<file path="config.mk">
export PLATFORM = asap7
export DESIGN_NAME = scie_fir_issuer
export DESIGN_NICKNAME = d
export VERILOG_FILES = /design/src/rtl/scie_fir_issuer.sv
export SDC_FILE = /design/constraint.sdc
export NUM_CORES = 1
export LEC_CHECK = 0
export BUFFER_PORTS_ARGS = -buffer_cell BUFx2_ASAP7_75t_R
export CAP_MARGIN = 0
export CORE_MARGIN = 1
export CORE_UTILIZATION = 45
export CORNER = WC
export CTS_CLUSTER_SIZE = 25
export DETAILED_ROUTE_END_ITERATION = 6
export MAX_ROUTING_LAYER = M5
export PLACE_DENSITY = 0.84
export REMOVE_ABC_BUFFERS = 1
export SYNTH_ARGS = -nofsm -noshare
export SYNTH_HDL_FRONTEND = slang
export SYNTH_SLANG_ARGS = --single-unit
</file>
<file path="constraint.sdc">
# times in ps, capacitances in fF
create_clock -name clock -period 385 [get_ports clock]
set_clock_uncertainty 5 [all_clocks]
set_input_delay 19.25 -clock clock [delete_from_list [all_inputs] [get_ports clock]]
set_output_delay 19.25 -clock clock [all_outputs]
set_load 10 [all_outputs]
</file>
<file path="src/rtl/scie_fir_issuer.sv">
// SCIE instruction issuer for a pipelined complex FIR unit: programs taps, streams samples, returns results.
// Optional SCIE_ISSUER_STATS_EN adds free-running sample/result counters.
module scie_fir_issuer #(
   parameter int NTAPS    = 3,
   parameter int DATA_W   = 16,
   parameter int PUSH_GAP = 2,
   parameter int RD_LAT   = 1
) (
   input  logic              clock,
   input  logic              reset_n,
   input  logic              cfg_valid,
   output logic              cfg_ready,
   input  logic [31:0]       cfg_idx,
   input  logic [DATA_W-1:0] cfg_real,
   input  logic [DATA_W-1:0] cfg_imag,
   output logic              cfg_err,
   input  logic              s_valid,
   output logic              s_ready,
   input  logic [DATA_W-1:0] s_real,
   input  logic [DATA_W-1:0] s_imag,
   output logic              m_valid,
   input  logic              m_ready,
   output logic [DATA_W-1:0] m_real,
   output logic [DATA_W-1:0] m_imag,
   output logic              scie_valid,
   output logic [31:0]       scie_insn,
   output logic [DATA_W-1:0] scie_rs1_real,
   output logic [DATA_W-1:0] scie_rs1_imag,
   output logic [31:0]       scie_rs2,
   input  logic [DATA_W-1:0] scie_rd_real,
   input  logic [DATA_W-1:0] scie_rd_imag
`ifdef SCIE_ISSUER_STATS_EN
   ,
   output logic [31:0]       stat_samples,
   output logic [31:0]       stat_results
`endif
);

   localparam logic [31:0] INSN_LOAD = 32'h0000000B;
   localparam logic [31:0] INSN_PUSH = 32'h0000002B;
   localparam logic [31:0] INSN_READ = 32'h0000005B;
   localparam int CNT_MAX = (PUSH_GAP > RD_LAT) ? PUSH_GAP : RD_LAT;
   localparam int CNT_W   = $clog2(CNT_MAX + 1);

   typedef enum logic [2:0] {
      S_IDLE, S_LOAD, S_PUSH, S_GAP, S_READ, S_WAIT, S_HOLD
   } state_t;

   state_t            state_q, state_d;
   logic [CNT_W-1:0]  cnt_q, cnt_d;
   logic [DATA_W-1:0] op_real_q, op_imag_q;
   logic [31:0]       op_idx_q;
   logic [DATA_W-1:0] m_real_q, m_imag_q;
   logic              cfg_err_q;
   logic              cfg_fire, s_fire, cfg_drop, cap_rd;

   assign cfg_fire = cfg_valid & cfg_ready;
   assign s_fire   = s_valid & s_ready;
   assign m_real   = m_real_q;
   assign m_imag   = m_imag_q;
   assign cfg_err  = cfg_err_q;

   always_comb begin
      // NOTE: every output and next-state gets a default first so no latch is inferred.
      state_d       = state_q;
      cnt_d         = cnt_q;
      cfg_ready     = 1'b0;
      s_ready       = 1'b0;
      m_valid       = 1'b0;
      scie_valid    = 1'b0;
      scie_insn     = '0;
      scie_rs1_real = '0;
      scie_rs1_imag = '0;
      scie_rs2      = '0;
      cfg_drop      = 1'b0;
      cap_rd        = 1'b0;
      case (state_q)
         S_IDLE: begin
            // Config wins over samples when both are offered.
            if (cfg_valid) begin
               cfg_ready = 1'b1;
               if (cfg_idx < 32'(NTAPS)) state_d = S_LOAD;
               else                      cfg_drop = 1'b1;
            end else begin
               s_ready = 1'b1;
               if (s_valid) state_d = S_PUSH;
            end
         end
         S_LOAD: begin
            scie_valid    = 1'b1;
            scie_insn     = INSN_LOAD;
            scie_rs1_real = op_real_q;
            scie_rs1_imag = op_imag_q;
            scie_rs2      = op_idx_q;
            state_d       = S_IDLE;
         end
         S_PUSH: begin
            scie_valid    = 1'b1;
            scie_insn     = INSN_PUSH;
            scie_rs1_real = op_real_q;
            scie_rs1_imag = op_imag_q;
            if (PUSH_GAP == 1) begin
               state_d = S_READ;
            end else begin
               state_d = S_GAP;
               cnt_d   = CNT_W'(PUSH_GAP - 1);
            end
         end
         S_GAP: begin
            if (cnt_q == CNT_W'(1)) state_d = S_READ;
            else                    cnt_d   = cnt_q - CNT_W'(1);
         end
         S_READ: begin
            scie_valid = 1'b1;
            scie_insn  = INSN_READ;
            if (RD_LAT == 1) begin
               state_d = S_HOLD;
               cap_rd  = 1'b1;
            end else begin
               state_d = S_WAIT;
               cnt_d   = CNT_W'(RD_LAT - 1);
            end
         end
         S_WAIT: begin
            if (cnt_q == CNT_W'(1)) begin
               state_d = S_HOLD;
               cap_rd  = 1'b1;
            end else begin
               cnt_d = cnt_q - CNT_W'(1);
            end
         end
         S_HOLD: begin
            m_valid = 1'b1;
            if (m_ready) state_d = S_IDLE;
         end
         default: state_d = S_IDLE;
      endcase
   end

   // NOTE: all sequential state uses non-blocking assignments.
   always_ff @(posedge clock or negedge reset_n) begin
      if (!reset_n) begin
         state_q   <= S_IDLE;
         cnt_q     <= '0;
         op_real_q <= '0;
         op_imag_q <= '0;
         op_idx_q  <= '0;
         m_real_q  <= '0;
         m_imag_q  <= '0;
         cfg_err_q <= 1'b0;
      end else begin
         state_q <= state_d;
         cnt_q   <= cnt_d;
         if (cfg_fire) begin
            op_real_q <= cfg_real;
            op_imag_q <= cfg_imag;
            op_idx_q  <= cfg_idx;
         end else if (s_fire) begin
            op_real_q <= s_real;
            op_imag_q <= s_imag;
            op_idx_q  <= '0;
         end
         if (cfg_drop) cfg_err_q <= 1'b1;
         // rd is passed through bit-exact; scaling belongs to the SCIE unit.
         if (cap_rd) begin
            m_real_q <= scie_rd_real;
            m_imag_q <= scie_rd_imag;
         end
      end
   end

`ifdef SCIE_ISSUER_STATS_EN
   always_ff @(posedge clock or negedge reset_n) begin
      if (!reset_n) begin
         stat_samples <= '0;
         stat_results <= '0;
      end else begin
         if (s_fire)              stat_samples <= stat_samples + 32'd1;
         if (m_valid && m_ready)  stat_results <= stat_results + 32'd1;
      end
   end
`endif

endmodule

</file>
Word-level counts from Yosys, hierarchy flattened
Index checks and enable logic that the tools add are counted.
- add/subtract/negate cells: 1
- eq/ne operators: 13
- bitwise logic cells: 2
- mux-type cells: 30
- magnitude comparators: 1
- reductions and logical operators: 8
- operator list (kind ; count):
    $mux 16 ; 6
    $mux 32 ; 3
    $lt 32x2->1 const B ; 1
    $pmux 7 s3 ; 1
    $mux 3 ; 6
    $pmux 3 s6 ; 1
    $mux 1 ; 10
    $eq 3x3->1 const B ; 3
    $ne 2x2->1 const B ; 4
    $eq 3x2->1 const B ; 2
    $ne 3x3->1 const B ; 2
    $reduce_and 5->1 ; 1
    $pmux 2 s2 ; 1
    $reduce_bool 2->1 ; 2
    $reduce_or 2->1 ; 2
    $eq 3x1->1 const B ; 1
    $logic_not 3->1 ; 1
    $reduce_or 3->1 ; 1
    $and 1x1->1 ; 2
    $eq 2x1->1 const B ; 1
    $mux 2 ; 1
    $pmux 1 s2 ; 1
    $reduce_and 2->1 ; 1
    $sub 2x1->2 const B ; 1
- flip-flop bits (word level): 102
- logic and storage cells: 63
- output and inout port bits: 133
- bits of input ports: 133

Depth between registers and ports, before layout
Gate-level depths: netlist (run 1).
- depth in word-level cells: 5
- depth in mapped cells: 7
- depth with buffers taken out: 4

Worst setup path before layout (run 1)
Ideal clock, no wire load.
- kind: register -> output
- start: register state_q[2]
- end: output port scie_insn[0]
- path buffers: 2
- slack: -110.6 ps
- arrival: 471.4 ps
- stages on the path, launching flop included: 6
- cells stage by stage: DFFASRHQNx1 > BUFx6f > INVx1 > AND3x1 > OR3x1 > BUFx2
- longest elaborated chain between the ends: 2
- elaborated cells between the ends (all ways): 4
- those cells by class: eq/ne: 3; mux: 1
- RTL lines (what ; RTL line ; RTL):
    from (decl) ; 49 ; state_t state_q, state_d;
    from (signal assigned) ; 152 ; state_q <= state_d;
    $eq 3x3->1, or another cell as far along ; 77 ; case (state_q)
    $pmux 7 s3 * ; 77 ;
    to (decl) ; 26 ; output logic [31:0] scie_insn,
Mark *: on every way between the ends. The rest lies on a longest branch, timed or not.

Worst setup path after layout (run 1)
- start: register state_q[1]
- end: output port scie_rs1_imag[6]
- longest elaborated chain between the ends: 3
- elaborated cells between the ends (all ways): 4
- those cells by class: eq/ne: 2; mux: 1; reduce/logical: 1
- RTL lines (what ; RTL line ; RTL):
    $eq 3x2->1 / $eq 3x1->1 (equally long branches) ; 77 ;
    $reduce_or 2->1 (no line) * ; -- ;
    $mux 16 * ; 77 ;
    to (decl) ; 28 ; output logic [DATA_W-1:0] scie_rs1_imag,
Marks and branches as above.

==> qor.yml, run 1 <==
clocking:
  clk_latency_ps: 98
  cts_num_sinks: 102
  htreeDepth: 3
  max-clock-path-buffers: 2
  cts.clk_slew.worst_paths_ps: 47
  cts_tree: "done"
  cts_buffers: 9
  root_buffer: "BUFx4"
worst_hold_path:
  min_from: "cfg_idx[26]"
  holdPathEnd: "op_idx_q[26]"
  hold_depth: 4
  hold_path.class: "in2reg"
critical_path:
  crit_fanout: 7
  endpoint_kind: "output pin"
  reg2reg_depth: 10
  crit_buf_inv: 4
  worstPathRequired_ps: 361
  startpoint_type: "register"
  rrSetupSlack_ps: -85
  r2r-start: "state_q[2]"
  slowest_stage: "DFFASRHQNx1"
  crit_chain: "BUFx3 -> INVx4 -> AND3x4 -> NOR2x2 -> BUFx6f -> NOR2x2 -> BUFx6f"
  cp.arrival_ps: 458
  reg2reg_to: "op_idx_q[6]"
  max_stage_delay_ps: 96
  setup.worst_path.class: "reg2out"
  path_delay_family: "buffers and inverters"
global_route:
  grt_usage_pct: 17.6
  grt_pass1_wl_um: 4240
  grt_max_degree: 52
  grt_pass1_vias: 8206
  gr-total-overflow: 0
timing:
  period_share_pct: 125
  fin_crit_ps: 482
  hold_viol: 0
  setup_viol: 174
  slew_violations: 0
  max_freq_mhz: 2070
  max_slew.worst_pin.slew_ps: 138
  worst_slack_ps: -97.4
  rsz0062_at_grt: "yes"
  timing.slew.headroom_pct: 57.0
final_layout:
  design_area_um2: 139
  seq_area_um2: 38.7
  fillers: 696
  nNetsFinal: 1365
  drive_above_1_share_pct: 58.7
  post_layout_nonfiller_instances: 1336
  diodes: 0
  multi_input_comb_area_um2: 33.2
  areaGrowthSynthToFinish_pct: 62.4
detailed_routing:
  wl_per_cell_um: 2.20
  drc: 0
  drt_iter0_drc: 243
  first_pass_iters: 4
  route.vias.total: 8740
  ant_nets: 0
  vias_per_cell: 6.54
  drt-total-wl_um: 2940
floorplan:
  fp.dieH_um: 15.8
  num_rows: 50
  core_area_um2: 185
  die_area_um2: 249
  initial_core_util_pct: 46.2
  ios: 266
  die_width_um: 15.8
synth:
  synthCells: 618
  mappedNetlistArea_um2: 85.6
  yosysWarnings: 1
  yosysUniqueCellTypes: 38
  syn_area_per_cell_um2: 0.139
  ys_seq_area_share_pct: 45.2
  synth-seq-cells: 102
run_status:
  outcome: "finished, violations left"
  violations: "setup timing"
placed_design:
  port_buffers: 239
  dpl-instance-area_um2: 106
  placedCellCount: 1015
  dp_worst_setup_slack_ps: -20.5
  hpwl_um: 1590
  place_congestion: 0.610
power:
  vdd_drop_max_mv: 5.43
  cellPowerDensity_mw_per_mm2: 14100
  p_leak_nw: 1770
run:
  drv_cap: 0
## repair_timing
action,in CTS,in global routing
hold endpoints to repair,136,35
cloned,13,2
hold buffers,216,43
endpoints found under the setup margin,172,175
setup buffers,25,11
pin swaps,48,28
## cells by family (layout without fill, tap and decap cells)
logic type      Yosys count  in the layout  share of synthesized area (%)
other cells               2            128                          0.102
simple gates            157            158                           18.8
buf+inv                 211            702                           16.7
compound gates          145            145                           19.1
flops                   102            102                           45.2
xor+xnor                  1              1                          0.187
## cell usage in the layout (no fill, tap or decap), types with 17 or more instances in the layout
master,n
TIEHIx1,102
DFFASRHQNx1,102
AO21x1,65
TIELOx1,26
NOR2x2,34
AO32x1,32
BUFx4f,35
BUFx3,17
INVx1,99
BUFx6f,73
AND3x1,66
AO22x2,32
BUFx2,443
AND2x2,33
## cell type report
| cell class | instances | area share, % |
|---|---|---|
| inverter | 103 | 3.32 |
| timing repair buffer | 584 | 37.7 |
| sequential | 102 | 27.8 |
| tap | 100 | 2.10 |
| clock inverter | 3 | 0.168 |
| tie | 128 | 4.03 |
| clock buffer | 12 | 0.965 |
| multi-input combinational | 304 | 23.9 |
## power by group
part / switching (mW) / internal [mW] / leakage [nW]
registers: 0.0678 / 0.396 / 232
clock network: 0.0803 / 0.0515 / 25.9
logic: 0.794 / 0.567 / 1510
## metal layers
metal	part of all wire [%]	up-vias	routed length [um]	global-route usage (%)
M1	-	3091	-	-
M2	29	4557	865	27.4
M3	50	920	1480	29.1
M4	14	172	422	5.01
M5	5.6	0	165	4.23
M6	0	0	0	-
M7	0	-	0	-
## registers in the layout, summed over array words and instances (netlist names)
signal	cells
cfg_err	1
cnt_q	2
m_imag	16
m_real	16
op_idx_q	32
op_imag_q	16
op_real_q	16
state_q	3
## through the flow
step	utilization, %	power (mW)	hold slack [ps]	TNS, ps
after floorplan	-	1.24	-14.0	-22982
after global placement	57.2	1.50	52.9	-841
after detailed placement	57.2	1.51	54.0	-1593
after CTS	72.5	1.89	-30.4	-9286
after global routing	75.1	2.00	2.84	-13486
final	75.1	1.96	9.42	-11442
## how the worst max path moves through the flow
stage          startpoint           endpoint  slack [ps]  cells past startpoint
2_1_floorplan  state_q[1]  scie_rs1_imag[15]        -327                      4
3_3_place_gp   state_q[1]   scie_rs1_imag[5]         -14                      6
3_5_place_dp   state_q[1]   scie_rs1_imag[5]         -21                      6
4_1_cts        state_q[2]  scie_rs1_real[14]         -89                      7
5_1_grt        state_q[2]   scie_rs1_imag[6]        -111                      7
6_report       state_q[1]   scie_rs1_imag[6]         -97                      7
## synth_stat cells (all sizes together)
library cell / number / share of area, %
INV: 103 / 5.3
OA222: 1 / 0.20
OA21: 3 / 0.36
AOI211: 1 / 0.20
OAI22: 3 / 0.51
BUF: 108 / 11
TIELO: 1 / 0.051
AO211: 1 / 0.27
NAND2: 3 / 0.44
OA211: 2 / 0.27
AND2: 36 / 3.7
TIEHI: 1 / 0.051
OAI21: 1 / 0.14
OR5: 2 / 0.27
NOR2: 35 / 5.8
DFFASRHQN: 102 / 45
OA221: 1 / 0.27
OA31: 1 / 0.26
AO32: 32 / 4.4
AO21: 67 / 6.9
AND3: 68 / 7.1
OR2: 2 / 0.20
AO22: 32 / 5.4
XNOR2: 1 / 0.19
OR4: 8 / 0.95
OR3: 3 / 0.31
## tightest hold or removal path, delay by kind of cell
kind / cells / cell delay [ps]
AOI/OAI and AO/OA: 1 / 37
buffers and inverters: 3 / 80
Power figures use the tool's default switching activity.
==> run 2, diff against run 1 <==
--- a/config.mk
+++ b/config.mk
@@ -5,6 +5,7 @@
 export SDC_FILE = /design/constraint.sdc
 export NUM_CORES = 1
 export LEC_CHECK = 0
+export ABC_AREA = 1
 export BUFFER_PORTS_ARGS = -buffer_cell BUFx2_ASAP7_75t_R
 export CAP_MARGIN = 0
 export CORE_MARGIN = 1
==> run 2 against run 1 <==
Effect of this change: the run still ends with setup timing unresolved; combinational power about the same; sequential cell count unchanged; final cell count increased by 11%; sequential share of layout area decreased by 1.7 points; largest power group unchanged.
==> qor.yml, run 2 <==
timing:
  hold_viol: 0  # unchanged
  timing.slew.headroom_pct: 46.4  # -11 points
  hold_slack_ps: 3.20  # -6.21 ps
  max_slew.worst_pin.slew_ps: 172  # +34.1 ps
  slew_violations: 0  # unchanged
  period_share_pct: 128  # +2.8 points
  fin_crit_ps: 493  # +10.8 ps
  worst_slack_ps: -108  # -10.8 ps
  rsz0062_at_grt: "yes"
  max_freq_mhz: 2030  # -2.2%
  setup_viol: 175  # +0.57%
final_layout:
  nNetsFinal: 1508  # +10%
  diodes: 0  # unchanged
  final_cell_mix: "BUFx2 (575), INVx1 (104), DFFASRHQNx1 (102), TIEHIx1 (102), BUFx6f (91)"
  largest_register_ffs: 32  # unchanged
  regMostFlops: "op_idx_q"
  layout_commonest_cell: "BUFx2"
  drive_above_1_share_pct: 58.8  # about the same
  areaGrowthSynthToFinish_pct: 73.8
clocking:
  cts_num_sinks: 102  # unchanged
  cts_buffers: 9  # unchanged
  max-clock-path-buffers: 2  # unchanged
  htreeDepth: 3  # unchanged
  cts.clk_slew.worst_paths_ps: 53  # +7 ps
  root_buffer: "BUFx4"
  clk_latency_ps: 98  # about the same
  cts_tree: "done"
critical_path:
  endpoint_kind: "output pin"
  worstPathRequired_ps: 361  # about the same
  crit_fanout: 16  # +9
  rrSetupSlack_ps: -69  # +16 ps
  cp.arrival_ps: 469  # +11 ps
  startpoint_type: "register"
  setup.worst_path.class: "reg2out"
power:
  vdd_drop_max_mv: 4.31  # -21%
  p_leak_nw: 1900  # +7.4%
  cellPowerDensity_mw_per_mm2: 13300  # -5.8%
  total_power_mw: 1.96  # +0.36%
synth:
  ys_seq_area_share_pct: 45.3  # +0.16 points
  yosysMostFrequentCell: "INVx1"
  synth_commonest_cells: "INVx1 (109), DFFASRHQNx1 (102), NOR2x1 (88)"
  yosysWarnings: 1  # unchanged
  ys_async_sr_fraction_pct: 100  # unchanged
  yosysTopAreaCell: "DFFASRHQNx1"
  synthTopCellsByArea: "DFFASRHQNx1 (45%), NOR2x1 (9.0%), BUFx2 (6.9%)"
  synth_top_area_share_pct: 45.3  # +0.16 points
  synth-seq-cells: 102  # unchanged
  yosysUniqueCellTypes: 24  # -37%
  syn_area_per_cell_um2: 0.132  # -4.4%
  mappedNetlistArea_um2: 85.3  # -0.36%
  synth_ff_type: "DFFASRHQNx1"
  synthCells: 644  # +4.2%
floorplan:
  num_rows: 50  # unchanged
  die_area_um2: 249  # -0.32%
  ios: 266  # unchanged
  core_area_um2: 185  # unchanged
  initial_core_util_pct: 46.1  # -0.17 points
  fp.dieH_um: 15.8  # -0.16%
  die_width_um: 15.8  # -0.16%
global_route:
  grt_usage_pct: 15.9  # -1.7 points
  grt_pass1_vias: 7754  # -5.5%
  grt_max_degree: 40  # -23%
  grt_pass1_wl_um: 3890  # -8.2%
  gr-total-overflow: 0  # unchanged
detailed_routing:
  m2_length_um: 889  # +2.8%
  wl_m3_um: 1660  # +12%
  route.vias.total: 9190  # +5.1%
  drt_iter0_drc: 169  # -30%
  dr_wl_m4_um: 393  # -6.9%
  ant_nets: 0  # unchanged
  drt-total-wl_um: 3140  # +7.0%
  drc: 0  # unchanged
  vias_per_cell: 6.21  # -5.1%
  wl_per_cell_um: 2.12  # -3.4%
  first_pass_iters: 4  # unchanged
placed_design:
  port_buffers: 239  # unchanged
  hpwl_um: 1560  # -2.1%
  place_congestion: 0.622  # +2.1%
run_status:
  violations: "setup timing"
  outcome: "finished, violations left"
worst_hold_path:
  hold_path.class: "in2reg"
run:
  drv_cap: 0  # unchanged
-- run 2: logic make-up (layout without fill, tap and decap cells) --
| kind of cell | Yosys count | after routing | synth area share (%) |
|---|---|---|---|
| other | 2 | 128 | 0.103 |
| buffers and inverters | 212 | 821 | 15.9 |
| flip-flops | 102 | 102 | 45.3 |
| AND/OR/NAND/NOR | 188 | 188 | 19.5 |
| AO/OA/AOI/OAI | 140 | 141 | 19.1 |
-- run 2: repair_timing --
action	CTS	global route
endpoints found under the setup margin	108	136
pin swaps	7	8
setup buffers	8	15
hold endpoints to repair	136	94
hold buffers	218	169
gates cloned	7	1
-- run 2: worst max-delay path, cell delays in order (launching register included) --
cell	delay, ps
DFFASRHQNx1	109
BUFx3	44
AND3x4	50
AO21x2	49
BUFx6f	38
AND2x2	38
BUFx6f	35
-- run 2: report_power, final --
part | total, mW | internal (mW) | leakage, nW | switching [mW]
registers | 0.475 | 0.396 | 232 | 0.0794
logic | 1.36 | 0.539 | 1640 | 0.816
clock network | 0.133 | 0.0423 | 26.3 | 0.0905
-- run 2: final cells by class --
class | instances | area [um2]
Timing Repair Buffer | 694 | 59.5
Sequential cell | 102 | 38.7
Fill cell | 712 | 36.9
Multi-Input combinational cell | 329 | 34.6
Tie cell | 128 | 5.60
Inverter | 111 | 5.07
Tap cell | 100 | 2.92
Clock buffer | 9 | 0.919
Clock inverter | 7 | 0.889
-- run 2: worst paths after layout --
check / startpoint / to / depth (start not counted)
max in group asynchronous: reset_n / op_idx_q[18] / 5
min: s_valid / op_imag_q[7] / 5
max reg2reg: state_q[1] / m_imag[8] / 10
min in group asynchronous: reset_n / op_real_q[14] / 5
min reg2reg: op_real_q[5] / op_real_q[5] / 1
max: state_q[1] / scie_rs1_imag[8] / 6
-- run 2: metal layers --
layer / global-route usage [%] / share of wire, % / vias up
M6: - / 0 / 0
M5: 4.71 / 6.2 / 0
M7: - / 0 / -
M4: 4.90 / 13 / 197
M2: 25.2 / 28 / 4792
M3: 25.1 / 53 / 897
M1: - / - / 3304
-- run 2: through the flow --
step | util, % | cells | cell area [um2] | setup WS [ps] | setup TNS, ps
6_report | 80.1 | 1480 | 148 | -108 | -8657
5_1_grt | 80.1 | 1480 | 148 | -117 | -9991
4_1_cts | 70.0 | 1297 | 130 | -95.7 | -5797
3_5_place_dp | 57.6 | 1049 | 107 | -5.02 | -142
3_3_place_gp | 57.6 | 1049 | 107 | 3.05 | 0
2_1_floorplan | - | 669 | 82.2 | -437 | -37799
==> run 3, diff against run 2 <==
--- a/config.mk
+++ b/config.mk
@@ -8,13 +8,13 @@
 export ABC_AREA = 1
 export BUFFER_PORTS_ARGS = -buffer_cell BUFx2_ASAP7_75t_R
 export CAP_MARGIN = 0
-export CORE_MARGIN = 1
 export CORE_UTILIZATION = 45
 export CORNER = WC
 export CTS_CLUSTER_SIZE = 25
 export DETAILED_ROUTE_END_ITERATION = 6
 export MAX_ROUTING_LAYER = M5
 export PLACE_DENSITY = 0.84
+export RECOVER_POWER = 50
 export REMOVE_ABC_BUFFERS = 1
 export SYNTH_ARGS = -nofsm -noshare
 export SYNTH_HDL_FRONTEND = slang
==> run 3 against run 2 <==
Effect of this change: combinational power about the same; the flow still finishes with violations (setup timing); maximum frequency about the same; utilization down 0.13 points; final cell count did not move; via count about the same; critical path depth unchanged; die area stayed put; total power is essentially flat; sequential cell count stayed put; non-clock buffer count is the same.
==> qor.yml, run 3 (same netlist as run 2, synthesis figures left out) <==
critical_path:
  endpoint_kind: "output pin"
  crit_buf_inv: 3  # unchanged
  reg2reg_to: "m_imag[8]"
  crit_path_frequent_cell: "BUFx6f"
  slowest_stage: "DFFASRHQNx1"
  reg2reg_depth: 10  # unchanged
  rrSetupSlack_ps: -68  # about the same
  crit_fanout: 16  # unchanged
  crit_chain: "BUFx3 -> AND3x4 -> AO21x2 -> BUFx6f -> AND2x2 -> BUFx6f"
  path_delay_family: "buffers and inverters"
  max_stage_delay_ps: 109  # about the same
  worstPathRequired_ps: 361  # about the same
  cp.arrival_ps: 469  # about the same
  r2r-start: "state_q[1]"
  startpoint: "state_q[1]"
  startpoint_type: "register"
  setup.worst_path.class: "reg2out"
final_layout:
  areaGrowthSynthToFinish_pct: 73.5
  regMostFlops: "op_idx_q"
  final_cell_mix: "BUFx2 (579), INVx1 (104), DFFASRHQNx1 (102), TIEHIx1 (102), BUFx6f (88)"
  final_util_pct: 79.9  # -0.13 points
  design_area_um2: 148  # -0.16%
  fillers: 717  # +0.70%
  largest_register_ffs: 32  # unchanged
  nNetsFinal: 1508  # unchanged
  layout_commonest_cell: "BUFx2"
  drive_above_1_share_pct: 58.8  # unchanged
  diodes: 0  # unchanged
detailed_routing:
  drt-total-wl_um: 3150  # +0.25%
  wl_per_cell_um: 2.13  # +0.25%
  route.vias.total: 9188  # -0.022%
  drt_iter0_drc: 185  # +9.5%
  wl_m3_um: 1680  # +0.78%
  m2_length_um: 897  # +0.90%
  top_layer: "M5"
  vias_per_cell: 6.21  # about the same
  dr_wl_m4_um: 389  # -1.0%
  ant_nets: 0  # unchanged
  first_pass_iters: 4  # unchanged
  drc: 0  # unchanged
placed_design:
  dpl-instance-area_um2: 107  # unchanged
  port_buffers: 239  # unchanged
  place_congestion: 0.622  # unchanged
  hpwl_um: 1560  # unchanged
  dp_worst_setup_slack_ps: -5.02  # unchanged
worst_hold_path:
  hold_path.class: "in2reg"
  holdPathEnd: "op_imag_q[7]"
  min_from: "s_valid"
  hold_depth: 5  # unchanged
clocking:
  cts.clk_slew.worst_paths_ps: 55  # +2 ps
  cts_num_sinks: 102  # unchanged
  cts_tree: "done"
  root_buffer: "BUFx4"
  clk_latency_ps: 98  # about the same
  cts_buffers: 9  # unchanged
  max-clock-path-buffers: 2  # unchanged
  htreeDepth: 3  # unchanged
timing:
  period_share_pct: 128  # about the same
  max_slew.worst_pin.slew_ps: 270  # +98.6 ps
  max_freq_mhz: 2030  # about the same
  timing.slew.headroom_pct: 15.5  # -31 points
  fin_crit_ps: 493  # +0.186 ps
  setup_viol: 175  # unchanged
  worst_slack_ps: -108  # -0.186 ps
  slew_violations: 0  # unchanged
  hold_viol: 0  # unchanged
  rsz0062_at_grt: "yes"
global_route:
  grt_usage_pct: 15.9  # unchanged
  gr-total-overflow: 0  # unchanged
  grt_pass1_vias: 7754  # unchanged
  grt_pass1_wl_um: 3890  # unchanged
  grt_max_degree: 40  # unchanged
floorplan:
  num_rows: 50  # unchanged
  die_area_um2: 249  # unchanged
  initial_core_util_pct: 46.1  # unchanged
  die_width_um: 15.8  # unchanged
  ios: 266  # unchanged
  core_area_um2: 185  # unchanged
  fp.dieH_um: 15.8  # unchanged
power:
  total_power_mw: 1.97  # about the same
  cellPowerDensity_mw_per_mm2: 13300  # +0.18%
  vdd_drop_max_mv: 4.34  # +0.71%
  p_leak_nw: 1890  # -0.32%
run:
  drv_cap: 0  # unchanged
run_status:
  violations: "setup timing"
  outcome: "finished, violations left"
-- run 3: per-stage QoR --
step / hold WS, ps / cells / TNS [ps]
CTS: -61.8 / 1297 / -5797
finish: 1.57 / 1480 / -8614
floorplan: -14.0 / 669 / -37799
detailed placement: 50.9 / 1049 / -142
global placement: 50.4 / 1049 / 0
global route: 2.90 / 1480 / -9991
-- run 3: layout make-up --
type | count | area, um2 | share of cell area (%)
Clock inverter | 7 | 0.889 | 0.601
Clock buffer | 9 | 0.919 | 0.621
Multi-Input combinational cell | 329 | 34.6 | 23.4
Tie cell | 128 | 5.60 | 3.78
Inverter | 111 | 5.07 | 3.43
Sequential cell | 102 | 38.7 | 26.1
Tap cell | 100 | 2.92 | 1.97
Timing Repair Buffer | 694 | 59.3 | 40.1
-- run 3: tightest hold or removal path: stages --
cell and delay [ps]:
BUFx2 24, OAI21x1 23, INVx5 24, BUFx12f 35, OAI22x1 14
-- run 3: layer usage --
| layer | GRT usage, % | up-vias |
|---|---|---|
| M2 | 25.2 | 4795 |
| M4 | 4.90 | 187 |
| M3 | 25.1 | 902 |
| M6 | - | 0 |
| M1 | - | 3304 |
| M7 | - | - |
| M5 | 4.71 | 0 |
-- run 3: how the worst max path moves through the flow --
stage                                    to  slack (ps)  cells after the start
after CTS                 scie_rs1_real[12]         -96                      6
after global placement         scie_insn[3]           3                      5
final                      scie_rs1_imag[8]        -108                      6
after detailed placement         m_imag[10]          -5                      7
after floorplan                   m_imag[0]        -437                      5
after global routing      scie_rs1_real[11]        -117                      7
-- run 3: repair_timing --
action                                  4_1_cts  5_1_grt
pin swaps                                     7        8
setup buffers                                 8       15
endpoints found under the setup margin      108      136
cloned                                        7        1
hold buffers                                218      169
endpoints found under the hold margin       136       94
-- run 3: report_power, final --
group	total (mW)	leakage, nW	switching (mW)	internal [mW]
sequential	0.476	232	0.0796	0.396
clock	0.133	26.3	0.0911	0.0423
combinational	1.36	1630	0.816	0.538
total	1.97	1890	0.987	0.976
